===== config.mk =====
export PLATFORM = ihp-sg13g2
export DESIGN_NAME = running_light_ctrl
export DESIGN_NICKNAME = d
export VERILOG_FILES = /design/src/rtl/running_light_pkg.sv /design/src/rtl/running_light_ctrl_tick_gen.sv /design/src/rtl/running_light_ctrl.sv
export SDC_FILE = /design/constraint.sdc
export NUM_CORES = 1
export LEC_CHECK = 0
export BUFFER_PORTS_ARGS = -buffer_cell sg13g2_buf_2
export CAP_MARGIN = 20
export CORE_UTILIZATION = 60
export DETAILED_ROUTE_END_ITERATION = 8
export GPL_TIMING_DRIVEN = 0
export PLACE_DENSITY = 0.83
export SETUP_SLACK_MARGIN = 0.4
export SYNTH_ARGS = -nofsm -noshare
export SYNTH_HDL_FRONTEND = slang
export SYNTH_SLANG_ARGS = --single-unit

===== constraint.sdc =====
create_clock -name sys_clk -period 2.93 [get_ports sys_clk]
set_input_delay 0.1465 -clock sys_clk [delete_from_list [all_inputs] [get_ports sys_clk]]
set_output_delay 0.1465 -clock sys_clk [all_outputs]
set_load 0.01 [all_outputs]

===== src/rtl/running_light_pkg.sv =====
// Shared encodings and defaults for the running-light lab blocks.
package running_light_pkg;

  typedef enum logic [1:0] {
    MODE_SHL    = 2'b00,
    MODE_SHR    = 2'b01,
    MODE_BOUNCE = 2'b10,
    MODE_BAR    = 2'b11
  } mode_e;

  typedef enum logic [1:0] {
    ST_IDLE  = 2'b00,
    ST_RUN   = 2'b01,
    ST_PAUSE = 2'b10
  } state_e;

  localparam int CNT_W_DEF  = 26;
  localparam int PERIOD_1HZ = 50_000_000;

endpackage


===== src/rtl/running_light_ctrl_tick_gen.sv =====
// Step prescaler: counts 0..P-1 with P = max(period, 1) and emits a step strobe
// plus a registered one-cycle tick aligned with the edge that consumes the strobe.
module tick_gen
  import running_light_pkg::*;
#(
  parameter int CNT_W = CNT_W_DEF
) (
  input  logic             clk_i,
  input  logic             rst_i,
  input  logic             en_i,
  input  logic [CNT_W-1:0] period_i,
  output logic             adv_o,
  output logic             tick_o
);

  logic [CNT_W-1:0] cnt_q, cnt_d;
  logic [CNT_W-1:0] per_q, per_d;
  logic [CNT_W-1:0] per_s;
  logic             tick_q;

  // The period is taken from the input at the first count of each step, so a
  // change mid-count only affects the following step.
  always_comb begin
    if (cnt_q == {CNT_W{1'b0}}) begin
      if (period_i == {CNT_W{1'b0}}) begin
        per_s = CNT_W'(1);
      end else begin
        per_s = period_i;
      end
    end else begin
      per_s = per_q;
    end

    adv_o = en_i && (cnt_q == (per_s - CNT_W'(1)));

    if (!en_i) begin
      cnt_d = cnt_q;
      per_d = per_q;
    end else if (adv_o) begin
      cnt_d = {CNT_W{1'b0}};
      per_d = per_s;
    end else begin
      cnt_d = cnt_q + CNT_W'(1);
      per_d = per_s;
    end
  end

  always_ff @(posedge clk_i or posedge rst_i) begin
    if (rst_i) begin
      cnt_q  <= {CNT_W{1'b0}};
      per_q  <= {CNT_W{1'b0}};
      tick_q <= 1'b0;
    end else begin
      cnt_q  <= cnt_d;
      per_q  <= per_d;
      tick_q <= adv_o;
    end
  end

  assign tick_o = tick_q;

endmodule


===== src/rtl/running_light_ctrl.sv =====
// N-LED running light with four pattern modes and a runtime step period.
// Optional PWM dimming is built when RUNNING_LIGHT_PWM_EN is defined.
module running_light_ctrl
  import running_light_pkg::*;
#(
  parameter int N_LED          = 4,
  parameter int CNT_W          = CNT_W_DEF,
  parameter bit LED_ACTIVE_LOW = 1'b1,
  parameter int PWM_W          = 4
) (
  input  logic                     sys_clk,
  input  logic                     sys_rst,
  input  logic                     enable,
  input  logic [1:0]               mode,
  input  logic [CNT_W-1:0]         period_cyc,
  input  logic [PWM_W-1:0]         duty,
  output logic [N_LED-1:0]         led,
  output logic [$clog2(N_LED)-1:0] pos,
  output logic                     step_tick
);

  localparam int              PW      = $clog2(N_LED);
  localparam logic [N_LED-1:0] POL     = {N_LED{LED_ACTIVE_LOW}};
  localparam logic [N_LED-1:0] PAT_RST = {{(N_LED-1){1'b0}}, 1'b1};
  localparam logic [PW-1:0]    POS_TOP = PW'(N_LED - 1);

  state_e           st_q, st_d;
  logic             count_en_s;
  logic             adv_s;
  mode_e            mode_s;
  logic [PW-1:0]    pos_q, pos_d;
  logic             dir_q, dir_d;
  logic [N_LED-1:0] pat_q, pat_d;
  logic [N_LED-1:0] led_q, led_d;

  assign mode_s = mode_e'(mode);

  always_ff @(posedge sys_clk or posedge sys_rst) begin
    if (sys_rst) begin
      st_q <= ST_IDLE;
    end else begin
      st_q <= st_d;
    end
  end

  always_comb begin
    st_d       = st_q;
    count_en_s = 1'b0;
    case (st_q)
      ST_IDLE:  if (enable) st_d = ST_RUN; else st_d = ST_IDLE;
      ST_RUN:   if (enable) st_d = ST_RUN; else st_d = ST_PAUSE;
      ST_PAUSE: if (enable) st_d = ST_RUN; else st_d = ST_PAUSE;
      default:  st_d = ST_IDLE;
    endcase
    count_en_s = (st_d == ST_RUN);
  end

  tick_gen #(
    .CNT_W (CNT_W)
  ) u_tick_gen (
    .clk_i    (sys_clk),
    .rst_i    (sys_rst),
    .en_i     (count_en_s),
    .period_i (period_cyc),
    .adv_o    (adv_s),
    .tick_o   (step_tick)
  );

  // Bounce forces dir away from an endpoint before moving, which also covers
  // entering bounce mode while parked on an end LED.
  always_comb begin
    pos_d = pos_q;
    dir_d = dir_q;
    pat_d = pat_q;
    if (adv_s) begin
      case (mode_s)
        MODE_SHL, MODE_BAR: begin
          if (pos_q == POS_TOP) pos_d = {PW{1'b0}}; else pos_d = pos_q + PW'(1);
        end
        MODE_SHR: begin
          if (pos_q == {PW{1'b0}}) pos_d = POS_TOP; else pos_d = pos_q - PW'(1);
        end
        MODE_BOUNCE: begin
          if (pos_q == POS_TOP) dir_d = 1'b0;
          else if (pos_q == {PW{1'b0}}) dir_d = 1'b1;
          else dir_d = dir_q;
          if (dir_d) pos_d = pos_q + PW'(1); else pos_d = pos_q - PW'(1);
        end
        default: pos_d = pos_q;
      endcase
      for (int i = 0; i < N_LED; i++) begin
        if (mode_s == MODE_BAR) pat_d[i] = (PW'(i) <= pos_d);
        else pat_d[i] = (PW'(i) == pos_d);
      end
    end else begin
      pos_d = pos_q;
      dir_d = dir_q;
      pat_d = pat_q;
    end
  end

`ifdef RUNNING_LIGHT_PWM_EN
  logic [PWM_W-1:0] pwm_q;
  logic             lit_s;

  always_ff @(posedge sys_clk or posedge sys_rst) begin
    if (sys_rst) begin
      pwm_q <= {PWM_W{1'b0}};
    end else begin
      pwm_q <= pwm_q + PWM_W'(1);
    end
  end

  assign lit_s = (pwm_q < duty);
  assign led_d = (pat_d & {N_LED{lit_s}}) ^ POL;
`else
  logic unused_duty_s;
  assign unused_duty_s = ^duty;
  assign led_d = pat_d ^ POL;
`endif

  always_ff @(posedge sys_clk or posedge sys_rst) begin
    if (sys_rst) begin
      pos_q <= {PW{1'b0}};
      dir_q <= 1'b1;
      pat_q <= PAT_RST;
      led_q <= PAT_RST ^ POL;
    end else begin
      pos_q <= pos_d;
      dir_q <= dir_d;
      pat_q <= pat_d;
      led_q <= led_d;
    end
  end

  assign led = led_q;
  assign pos = pos_q;

endmodule


==> results of run 1 <==
## worst max-delay path: stages, from the launching register on
cell,delay (ps)
sg13g2_dfrbpq_2,190
sg13g2_buf_8,80
sg13g2_nor4_2,240
sg13g2_nand3_1,170
sg13g2_buf_1,100
sg13g2_buf_2,90
sg13g2_buf_4,100
sg13g2_o21ai_1,110
sg13g2_nand3_1,130
sg13g2_buf_4,110
sg13g2_or3_1,140
sg13g2_a21o_1,110
sg13g2_a22oi_1,160
sg13g2_buf_1,120
sg13g2_buf_1,70
sg13g2_buf_1,60
sg13g2_buf_1,60
sg13g2_buf_2,70
sg13g2_nand4_1,100
sg13g2_buf_4,120
sg13g2_o21ai_1,100
sg13g2_nand3b_1,120
## routing by layer
layer / up-vias / part of all wire (%) / global-route usage [%]
Metal1: 2352 / - / -
Metal2: 2371 / 48 / 28.8
Metal5: - / 0.14 / 0
Metal4: 6 / 12 / 1.29
Metal3: 381 / 40 / 16.6
## sequential cells by signal, indices dropped and copies added (netlist names)
signal / count
u_tick_gen.cnt_q: 26
u_tick_gen.per_q: 26
st_q: 2
u_tick_gen.tick_o: 1
led: 4
pat_q: 4
dir_q: 1
pos: 2
## kinds of logic after synthesis
group,count (synthesis),share of synthesized area [%]
AOI/OAI and AO/OA,88,10.4
and+or+nand+nor,246,27.7
xor gates and xnor gates,42,7.04
DFF,66,37.3
buffers and inverters,71,7.63
muxes,47,9.85
## area by class of cell
type,instances,area [um2]
fillers,533,3140
clock inverters,14,76.2
clock buffers,17,392
multi-input cells,423,4860
flip-flops and latches,66,3240
repair buffers,133,1550
inverters,34,185
plain buffers,37,564
## per-stage QoR
step,utilization (%),cells,area (um2)
after floorplan,-,560,8660
after detailed placement,65.8,627,9210
after global placement,64.2,597,9000
final,77.5,724,10900
after CTS,72.0,681,10100
after global routing,77.5,724,10900
## worst min path at each step
stage / endpoint / slack [ps] / cells after the start
after global placement: st_q[1] / 280 / 2
final: u_tick_gen.per_q[6] / 30 / 2
after CTS: u_tick_gen.per_q[1] / 1 / 3
after detailed placement: st_q[1] / 280 / 2
after global routing: u_tick_gen.per_q[6] / -1 / 2
after floorplan: st_q[1] / 200 / 1
## cells in the mapped netlist (all sizes together)
library cell / n / area (um2)
nand3b: 3 / 38.1
or3: 5 / 63.5
or2: 5 / 45.4
buf: 37 / 475
dfrbpq: 66 / 3230
nand2: 34 / 254
mux2: 47 / 853
or4: 3 / 43.5
a21o: 12 / 152
xor2: 8 / 116
nor4: 29 / 414
a21oi: 27 / 256
inv: 34 / 185
nand2b: 13 / 123
and2: 9 / 81.6
xnor2: 34 / 494
a22oi: 6 / 65.1
nor3: 21 / 198
nor2: 46 / 337
nand4: 18 / 196
o21ai: 36 / 327
nand3: 37 / 336
nor2b: 9 / 81.6
and4: 7 / 102
a221oi: 7 / 102
and3: 7 / 88.9
## power by group through the flow
| stage | sequential, mW | clock [mW] | combinational [mW] |
|---|---|---|---|
| after floorplan | 1.29 | 0 | 0.145 |
| after global placement | 1.30 | 0 | 0.190 |
| after detailed placement | 1.30 | 0 | 0.204 |
| final | 1.29 | 0.720 | 0.251 |
| after CTS | 1.29 | 0.726 | 0.217 |
| after global routing | 1.29 | 0.777 | 0.271 |
## repair_timing
item | in CTS | in global routing
setup endpoints to repair | 38 | 41
endpoints found under the hold margin | 3 | 18
setup buffers | 20 | 25
resized for setup | 41 | 37
hold buffers | 3 | 18
pin swaps | 18 | 28
==> flow_summary_export.csv, run 1 <==
group,metric,value,unit
run_status,run_status,"finished, violations left",
run_status,violated_checks,"fanout limit",
die,taps,0,
finish,layout_common_cells,"sg13g2_dfrbpq_1, sg13g2_buf_2, sg13g2_buf_1, sg13g2_inv_1, sg13g2_mux2_1",
clocking,clock-sinks,66,
power,power.sequential.fraction,57.1,%
routing,drt-vias-per-instance,7.06,
logic_synthesis,syn-instance-count,560,
clocking,tritoncts,"done",
global_route,first_global_vias,4651,
routing,dr.first_iter.drc_count,539,
die,initial_utilization,61.8,%
finish,design.final.nets,747,
sta,setup_tns,0,ps
routing,wl_metal3,8590,um
logic_synthesis,syn-cell-area,8660,um2
global_route,number_of_antenna_violations_at_the_first_check_in_global_routing,0,
setup_path,cp.arrival,2890,ps
clocking,clk_latency,350,ps
power,clkPwrFrac,31.8,%
finish,most_common_cell_after_layout_fill_and_taps_aside,"sg13g2_dfrbpq_1",
clocking,cts-root-buf,"sg13g2_buf_4",
sta,clock_skew,12.6,ps
routing,metal4_length,2490,um
power,vdd.ir_drop.worst,0.00555,V
die,die_width,155,um
placed_design,placement.io_buffers,37,
setup_path,worst-path-max-fanout,8,
clocking,clockBufferDepth,2,
setup_path,worst_r2r_path_depth,21,
sta,maxClockFrequency,374,MHz
placed_design,place_worst_setup_slack,-111,ps
logic_synthesis,yosysWarnings,1,
setup_path,startpoint_type,"register",
finish,diodes_inserted,0,
min_path,timing.hold.worst.start,"period_cyc[6]",
routing,postRouteWirelength,21300,um
logic_synthesis,seq_area_frac_synth,37.3,%
logic_synthesis,ys_seq_elements,66,
routing,drt_drc_violations_left,0,
die,ioPinCount,42,
setup_path,critical_path.startpoint,"u_tick_gen.cnt_q[0]",
power,switching_share,20.4,%
routing,routed_wire_length_per_instance,29.4,um
flow_run,max_cap_viol_count,0,
setup_path,worst-r2r-setup-slack,260,ps
power,p_total,2.26,mW
logic_synthesis,yosysUniqueCellTypes,37,
die,fp.coreArea,14000,um2
die,die-height,155,um
global_route,first_pass_grt_wire_length,30700,um
logic_synthesis,synthesis.nets,595,
die,floorplan.rows,31,
power,switching_power,461,uW
sta,worst_hold_slack,30.6,ps
setup_path,cp-endpoint,"dir_q",
clocking,cts_made_buffers,17,
placed_design,gp_routability_congestion,0.508,
routing,detail_route.first_pass.iterations,4,
sta,finalCriticalPeriod,2670,ps
power,power.combinational.fraction,11.1,%
routing,via_count,5110,
sta,slew_viol_final,0,
placed_design,hpwl,14700,um
die,die_area,24100,um2
global_route,globalRouteTotalUtil,11.3,%
global_route,overflow,0,
routing,wirelength_metal2,10100,um
sta,final_min_period_over_clock_period,91.3,%
global_route,grt_max_degree,17,
power,static-leakage-power,293,nW
setup_path,endpoint_kind,"register",
routing,detail-route-antenna-nets,0,
sta,worstMarginPinSlew,428,ps
setup_path,criticalPathCategory,"reg -> reg",
setup_path,rr_startpoint,"u_tick_gen.cnt_q[0]",
clocking,htree_num_levels,4,
power,p_int,1.80,mW
clocking,clk_transition_reported_paths,30,ps
min_path,hold_path_class,"in -> reg",
setup_path,worstReg2RegEnd,"dir_q",
sta,slew-limit-headroom,82.9,%
logic_synthesis,syn-mean-instance-area,15.5,um2
power,powerDensity,208,nW/um2
sta,setup_viol_count_final,0,
setup_path,crit_required,3140,ps
sta,rsz_0062_raised_after_global_routing,"yes",
sta,setup_ws,255,ps
sta,fanout_violations,1,
finish,area_delta_synth_final,25.4,%
finish,share_of_layout_cells_above_drive_strength_1,20.2,%
sta,timing.final.hold_violations,0,
Note: power is estimated with default switching activity, not from simulation.
==> inputs of run 2 (changes only) <==
--- a/config.mk
+++ b/config.mk
@@ -6,7 +6,6 @@
 export NUM_CORES = 1
 export LEC_CHECK = 0
 export BUFFER_PORTS_ARGS = -buffer_cell sg13g2_buf_2
-export CAP_MARGIN = 20
 export CORE_UTILIZATION = 60
 export DETAILED_ROUTE_END_ITERATION = 8
 export GPL_TIMING_DRIVEN = 0
@@ -14,4 +13,5 @@
 export SETUP_SLACK_MARGIN = 0.4
 export SYNTH_ARGS = -nofsm -noshare
 export SYNTH_HDL_FRONTEND = slang
+export SYNTH_HIERARCHICAL = 1
 export SYNTH_SLANG_ARGS = --single-unit
==> constraint.sdc (replaced) <==
create_clock -name sys_clk -period 2.93 [get_ports sys_clk]
set_input_delay 0.879 -clock sys_clk [delete_from_list [all_inputs] [get_ports sys_clk]]
set_output_delay 0.879 -clock sys_clk [all_outputs]
set_load 0.01 [all_outputs]
==> flow_summary_export.csv, run 2 <==
group,metric,value,unit
finish,area_delta_synth_final,21.8,%
sta,slew_viol_final,0,
routing,drt_drc_violations_left,0,
die,die_area,24700,um2
logic_synthesis,synthDominantCellAreaShare,36.2,%
clocking,tritoncts,"done",
global_route,metal2_usage,29.9,%
routing,detail-route-antenna-nets,0,
sta,clock_skew,4.84,ps
logic_synthesis,yosysUniqueCellTypes,38,
routing,dr.first_iter.drc_count,497,
die,initial_utilization,62.8,%
logic_synthesis,synth_common_cells,"sg13g2_dfrbpq_1, sg13g2_mux2_1, sg13g2_o21ai_1",
logic_synthesis,yosys.cell_count.top_type,"sg13g2_dfrbpq_1",
clocking,clock-sinks,66,
clocking,cts-root-buf,"sg13g2_buf_4",
min_path,timing.hold.worst.start,"pat_q[0]",
setup_path,startpoint_type,"input pin",
sta,worstMarginPinSlew,286,ps
placed_design,placement.io_buffers,37,
routing,drt-vias-per-instance,7.16,
global_route,first_pass_grt_wire_length,31600,um
setup_path,criticalPathCategory,"in -> reg",
flow_run,max_cap_viol_count,0,
finish,diodes_inserted,0,
placed_design,gp_routability_congestion,0.502,
routing,wl_metal3,8470,um
power,power.combinational.fraction,11.6,%
die,taps,0,
logic_synthesis,synthesis.nets,590,
routing,detail_route.first_pass.iterations,4,
global_route,global_route.usage.metal3,16.2,%
placed_design,hpwl,14600,um
clocking,clk_transition_reported_paths,30,ps
setup_path,worst-r2r-setup-slack,150,ps
setup_path,crit_family,"simple AND/OR/NAND/NOR gates",
power,static-leakage-power,301,nW
setup_path,crit_required,3140,ps
logic_synthesis,syn-mean-instance-area,16.1,um2
sta,finalCriticalPeriod,2880,ps
die,fp.coreArea,14200,um2
finish,share_of_layout_cells_above_drive_strength_1,23.6,%
routing,routed_wire_length_per_instance,29.9,um
power,switching_share,19.7,%
sta,rsz_0062_raised_after_global_routing,"yes",
logic_synthesis,netlist_top_cells_area,"sg13g2_dfrbpq_1, sg13g2_mux2_1, sg13g2_xnor2_1",
logic_synthesis,seq_area_frac_synth,36.2,%
finish,most_common_cell_after_layout_fill_and_taps_aside,"sg13g2_dfrbpq_1",
setup_path,rr_startpoint,"u_tick_gen/cnt_q[5]",
logic_synthesis,synth_top_cell_by_area,"sg13g2_dfrbpq_1",
logic_synthesis,ys_seq_elements,66,
power,p_int,1.82,mW
global_route,overflow,0,
global_route,globalRouteTotalUtil,11.4,%
die,floorplan.rows,31,
setup_path,worstPathBufferInverterCount,6,
setup_path,critical_path.startpoint,"period_cyc[3]",
finish,layout_common_cells,"sg13g2_dfrbpq_1, sg13g2_buf_2, sg13g2_buf_1, sg13g2_mux2_1, sg13g2_inv_1",
die,die-height,157,um
power,clkPwrFrac,31.5,%
sta,setup_viol_count_final,0,
power,power.sequential.fraction,56.8,%
setup_path,critPathSlowestCell,"sg13g2_or4_1",
setup_path,critical_path_cell_by_cell,"buf_16, or4_1, nor4_2, and2_2, buf_1, nand4_1, a22oi_1, nand4_1, nand3_1, and4_1, buf_4, buf_4, and2_2, buf_8, buf_16, nand2_2, o21ai_1",
global_route,number_of_antenna_violations_at_the_first_check_in_global_routing,0,
clocking,clk_latency,340,ps
logic_synthesis,yosysWarnings,4,
die,ioPinCount,42,
clocking,cts_made_buffers,17,
logic_synthesis,syn-cell-area,8940,um2
clocking,clockBufferDepth,2,
setup_path,worst_path_largest_cell_delay,240,ps
power,switching_power,445,uW
finish,stdcell_area,10900,um2
run_status,violated_checks,"fanout limit",
global_route,globalRoute.busiestLayer,"Metal2",
global_route,grt_max_degree,17,
power,vdd.ir_drop.worst,0.00263,V
sta,maxClockFrequency,348,MHz
sta,timing.final.hold_violations,0,
finish,reg_top3,"u_tick_gen/cnt_q: 26 flops, u_tick_gen/per_q: 26 flops",
routing,metal4_length,2440,um
logic_synthesis,syn-instance-count,555,
die,die_width,157,um
setup_path,cp.arrival,3080,ps
placed_design,placement_stage_cell_area,9570,um2
min_path,hold_path_class,"reg -> reg",
run_status,run_status,"finished, violations left",
routing,wirelength_metal2,9940,um
sta,worst_hold_slack,292,ps
sta,fanout_violations,1,
logic_synthesis,synthFlopType,"sg13g2_dfrbpq_1",
setup_path,endpoint_kind,"register",
global_route,first_global_vias,4670,
setup_path,worst-path-max-fanout,8,
routing,via_count,4997,
sta,slew-limit-headroom,88.6,%
finish,design.final.nets,721,
power,powerDensity,208,nW/um2
routing,postRouteWirelength,20900,um
sta,final_min_period_over_clock_period,98.2,%
global_route,grtUsagemetal4,1.32,%
power,p_total,2.26,mW
finish,fillers,586,
clocking,htree_num_levels,4,
-- run 2: cell types whose count changed after synthesis, moves of 11 or more --
cell            previous run  this run
sg13g2_xor2_1              8        19
sg13g2_nor2_1             45        20
sg13g2_buf_2              10        23
sg13g2_nand3_1            37        26
sg13g2_inv_1              34        23
sg13g2_a21oi_2             2        20
-- run 2: worst paths after layout --
check | end | depth (start not counted)
min in group asynchronous | pos[0] | 3
worst max register to register | led[2] | 21
max in group asynchronous | u_tick_gen/cnt_q[15] | 6
worst min register to register | pat_q[0] | 2
worst max-delay path | led[2] | 17
worst min-delay path | pat_q[0] | 2
-- run 2: power groups by stage --
stage / sequential (mW) / combinational (mW) / clock [mW]
CTS: 1.28 / 0.257 / 0.718
global route: 1.29 / 0.287 / 0.762
floorplan: 1.29 / 0.179 / 0
finish: 1.29 / 0.263 / 0.713
global placement: 1.30 / 0.233 / 0
detailed placement: 1.30 / 0.245 / 0
-- run 2: per-layer routing --
layer,share of wire (%),up-vias
Metal4,12,4
Metal5,0.067,-
Metal3,41,381
Metal2,48,2302
Metal1,-,2310
-- run 2: repair_timing --
| action | in CTS | in global routing |
|---|---|---|
| pin swaps | 17 | 8 |
| resized for setup | 48 | 17 |
| hold buffers | 0 | 0 |
| endpoints found under the setup margin | 52 | 52 |
| setup buffers | 22 | 20 |
-- run 2: final cells by class --
class | count | area (um2) | area share (%)
Inverter | 24 | 134 | 1.23
Multi-Input combinational cell | 415 | 5020 | 46.2
Buffer | 50 | 697 | 6.40
Clock buffer | 17 | 392 | 3.60
Sequential cell | 66 | 3230 | 29.7
Timing Repair Buffer | 112 | 1330 | 12.2
Clock inverter | 14 | 76.2 | 0.700
-- run 2: through the flow --
stage / TNS (ps) / setup slack (ps) / util [%] / instances
2_1_floorplan: 0 / 103 / - / 555
3_5_place_dp: -22810 / -913 / 67.3 / 625
6_report: 0 / 53.0 / 76.5 / 698
5_1_grt: -314 / -54.5 / 76.5 / 698
3_3_place_gp: -3260 / -318 / 65.6 / 592
4_1_cts: 0 / 179 / 74.3 / 678
-- run 2: cell families after synthesis --
logic type	synth area share (%)
simple gates	24.9
compound gates	12.9
buf+inv	8.55
flops	36.2
xor+xnor	7.96
mux	9.58
-- run 2: worst reg2reg max path: cells and delay by family, from the launching register on --
family | cells | stage delay [ps]
simple gates | 9 | 1150
buf+inv | 10 | 1100
compound gates | 2 | 220
flops | 1 | 170
==> inputs of run 3 (changes only) <==
--- a/config.mk
+++ b/config.mk
@@ -9,7 +9,7 @@
 export CORE_UTILIZATION = 60
 export DETAILED_ROUTE_END_ITERATION = 8
 export GPL_TIMING_DRIVEN = 0
-export PLACE_DENSITY = 0.83
+export PLACE_DENSITY_LB_ADDON = 0.12
 export SETUP_SLACK_MARGIN = 0.4
 export SYNTH_ARGS = -nofsm -noshare
 export SYNTH_HDL_FRONTEND = slang
==> flow_summary_export.csv, run 3 (synthesis results as in run 2) <==
group,metric,value,unit
clocking,clk_latency,340,ps
global_route,first_pass_grt_wire_length,31400,um
die,ioPinCount,42,
routing,via_count,4822,
setup_path,critical_path_cell_by_cell,"buf_16, or4_1, nor4_2, buf_1, buf_2, buf_2, buf_2, buf_2, buf_2, a22oi_1, xnor2_1, nand4_1, nor4_2, buf_8, buf_16, buf_2, buf_8, buf_8, buf_8, buf_16, buf_16, a21oi_2",
global_route,first_global_vias,4733,
placed_design,place_worst_setup_slack,-863,ps
sta,slew-limit-headroom,87.0,%
finish,layout_common_cells,"sg13g2_buf_2, sg13g2_dfrbpq_1, sg13g2_buf_1, sg13g2_mux2_1, sg13g2_inv_1",
setup_path,endpoint_kind,"register",
setup_path,startpoint_type,"input pin",
routing,detail-route-antenna-nets,0,
run_status,violated_checks,"fanout limit, setup timing",
power,static-leakage-power,298,nW
finish,share_of_layout_cells_above_drive_strength_1,24.7,%
routing,drt_drc_violations_left,0,
setup_path,worst-path-max-fanout,8,
sta,final_min_period_over_clock_period,102,%
finish,reg_top3,"u_tick_gen/cnt_q: 26 flops, u_tick_gen/per_q: 26 flops",
power,powerDensity,208,nW/um2
clocking,clk_transition_reported_paths,40,ps
sta,rsz_0062_raised_after_global_routing,"yes",
global_route,number_of_antenna_violations_at_the_first_check_in_global_routing,0,
finish,diodes_inserted,0,
sta,slew_viol_final,0,
die,floorplan.rows,31,
clocking,clock-sinks,66,
setup_path,worstPathBufferInverterCount,15,
setup_path,crit_required,3150,ps
flow_run,max_cap_viol_count,0,
power,p_total,2.27,mW
clocking,htree_num_levels,4,
routing,routed_wire_length_per_instance,29.0,um
sta,maxClockFrequency,336,MHz
routing,detail_route.first_pass.iterations,4,
finish,multi_input_comb_area,5050,um2
power,switching_share,19.8,%
sta,fanout_violations,1,
routing,dr.first_iter.drc_count,448,
finish,sequential_cell_area,3230,um2
global_route,globalRouteTotalUtil,11.3,%
sta,finalCriticalPeriod,2980,ps
setup_path,number_of_stages_on_the_worst_setup_path,22,
setup_path,worst_path_largest_cell_delay,260,ps
power,switching_power,450,uW
die,taps,0,
sta,worstMarginPinSlew,326,ps
placed_design,hpwl,14500,um
die,fp.coreArea,14200,um2
setup_path,critPathSlowestCell,"sg13g2_nor4_2",
finish,area_delta_synth_final,22.0,%
finish,stdcell_area,10900,um2
die,die_area,24700,um2
power,p_int,1.82,mW
setup_path,crit_family,"buffers and inverters",
sta,setup_viol_count_final,18,
min_path,worstHoldPathCells,2,
setup_path,worst_r2r_path_depth,22,
clocking,clockBufferDepth,2,
finish,design.final.nets,722,
finish,most_common_cell_after_layout_fill_and_taps_aside,"sg13g2_buf_2",
placed_design,placement.io_buffers,37,
global_route,overflow,0,
die,die_width,157,um
finish,fillers,586,
min_path,hold_path_class,"reg -> reg",
sta,setup_tns,-578,ps
clocking,cts_made_buffers,17,
routing,postRouteWirelength,20300,um
power,power.combinational.fraction,12.2,%
placed_design,gp_routability_congestion,0.510,
power,power.sequential.fraction,56.5,%
clocking,cts-root-buf,"sg13g2_buf_4",
sta,timing.final.hold_violations,0,
run_status,run_status,"finished, violations left",
setup_path,cp.arrival,3200,ps
sta,clock_skew,5.91,ps
sta,setup_ws,-46.0,ps
power,clkPwrFrac,31.3,%
placed_design,placement_stage_cell_area,9570,um2
clocking,cts_hold_repair.buffers,0,
clocking,tritoncts,"done",
finish,finalCoreUtilization,76.6,%
die,die-height,157,um
power,vdd.ir_drop.worst,0.00662,V
die,initial_utilization,62.8,%
global_route,grt_max_degree,17,
setup_path,criticalPathCategory,"in -> reg",
setup_path,crit_top_cell,"sg13g2_buf_2",
routing,drt-vias-per-instance,6.90,
-- run 3: changes by cell type in the layout (fill, tap and decap cells not counted), moves of 2 or more --
cell,delta
sg13g2_buf_2,+7
sg13g2_buf_1,-5
sg13g2_buf_4,-2
sg13g2_buf_8,+2
-- run 3: final cells by class --
class	instances	share of cell area [%]
multi-input cells	415	46.3
flip-flops and latches	66	29.7
repair buffers	113	12.2
plain buffers	50	6.39
clock buffers	17	3.59
inverters	24	1.23
clock inverters	14	0.699
-- run 3: metrics by stage --
step / hold WS (ps) / cells
floorplan: 268 / 555
global placement: 279 / 592
detailed placement: 288 / 625
CTS: 297 / 686
global route: 310 / 699
finish: 286 / 699
-- run 3: worst paths after layout --
kind / endpoint / from / slack [ps]
max: u_tick_gen/cnt_q[16] / period_cyc[2] / -50
min: pat_q[0] / pat_q[0] / 290
max reg2reg: u_tick_gen/cnt_q[16] / u_tick_gen/cnt_q[11] / 60
min reg2reg: pat_q[0] / pat_q[0] / 290
max in group asynchronous: u_tick_gen/per_q[5] / sys_rst / 1130
min in group asynchronous: pos[0] / sys_rst / 940
-- run 3: timing repair --
action                                  4_1_cts  5_1_grt
gates cloned                                  0        0
setup buffers                                30       13
endpoints found under the setup margin       52       52
pin swaps                                    13       17
gates resized for setup                      50       23
-- run 3: per-layer routing --
| metal | wire (um) | GRT usage [%] |
|---|---|---|
| Metal2 | 9990 | 28.7 |
| Metal3 | 8460 | 16.9 |
| Metal4 | 1790 | 0.872 |
| Metal5 | 55 | 0.103 |
-- run 3: worst register-to-register path, stage delays in order (launching register included) --
cell	delay [ps]
sg13g2_dfrbpq_1	170
sg13g2_buf_2	120
sg13g2_nor4_2	170
sg13g2_nand4_1	150
sg13g2_buf_2	130
sg13g2_buf_2	100
sg13g2_buf_1	190
sg13g2_nor4_1	250
sg13g2_a22oi_1	130
sg13g2_buf_1	110
sg13g2_nor2_1	70
sg13g2_mux4_1	180
sg13g2_nand3_1	140
sg13g2_nor4_2	200
sg13g2_buf_8	130
sg13g2_buf_16	70
sg13g2_buf_2	70
sg13g2_buf_8	70
sg13g2_buf_8	60
sg13g2_buf_8	70
sg13g2_buf_16	70
sg13g2_buf_16	70
sg13g2_a21oi_2	50
-- run 3: power groups by stage --
stage / combinational [mW] / clock (mW) / sequential [mW]
finish: 0.277 / 0.711 / 1.28
global route: 0.298 / 0.762 / 1.29
CTS: 0.259 / 0.718 / 1.28
detailed placement: 0.248 / 0 / 1.30
global placement: 0.235 / 0 / 1.30
floorplan: 0.179 / 0 / 1.29
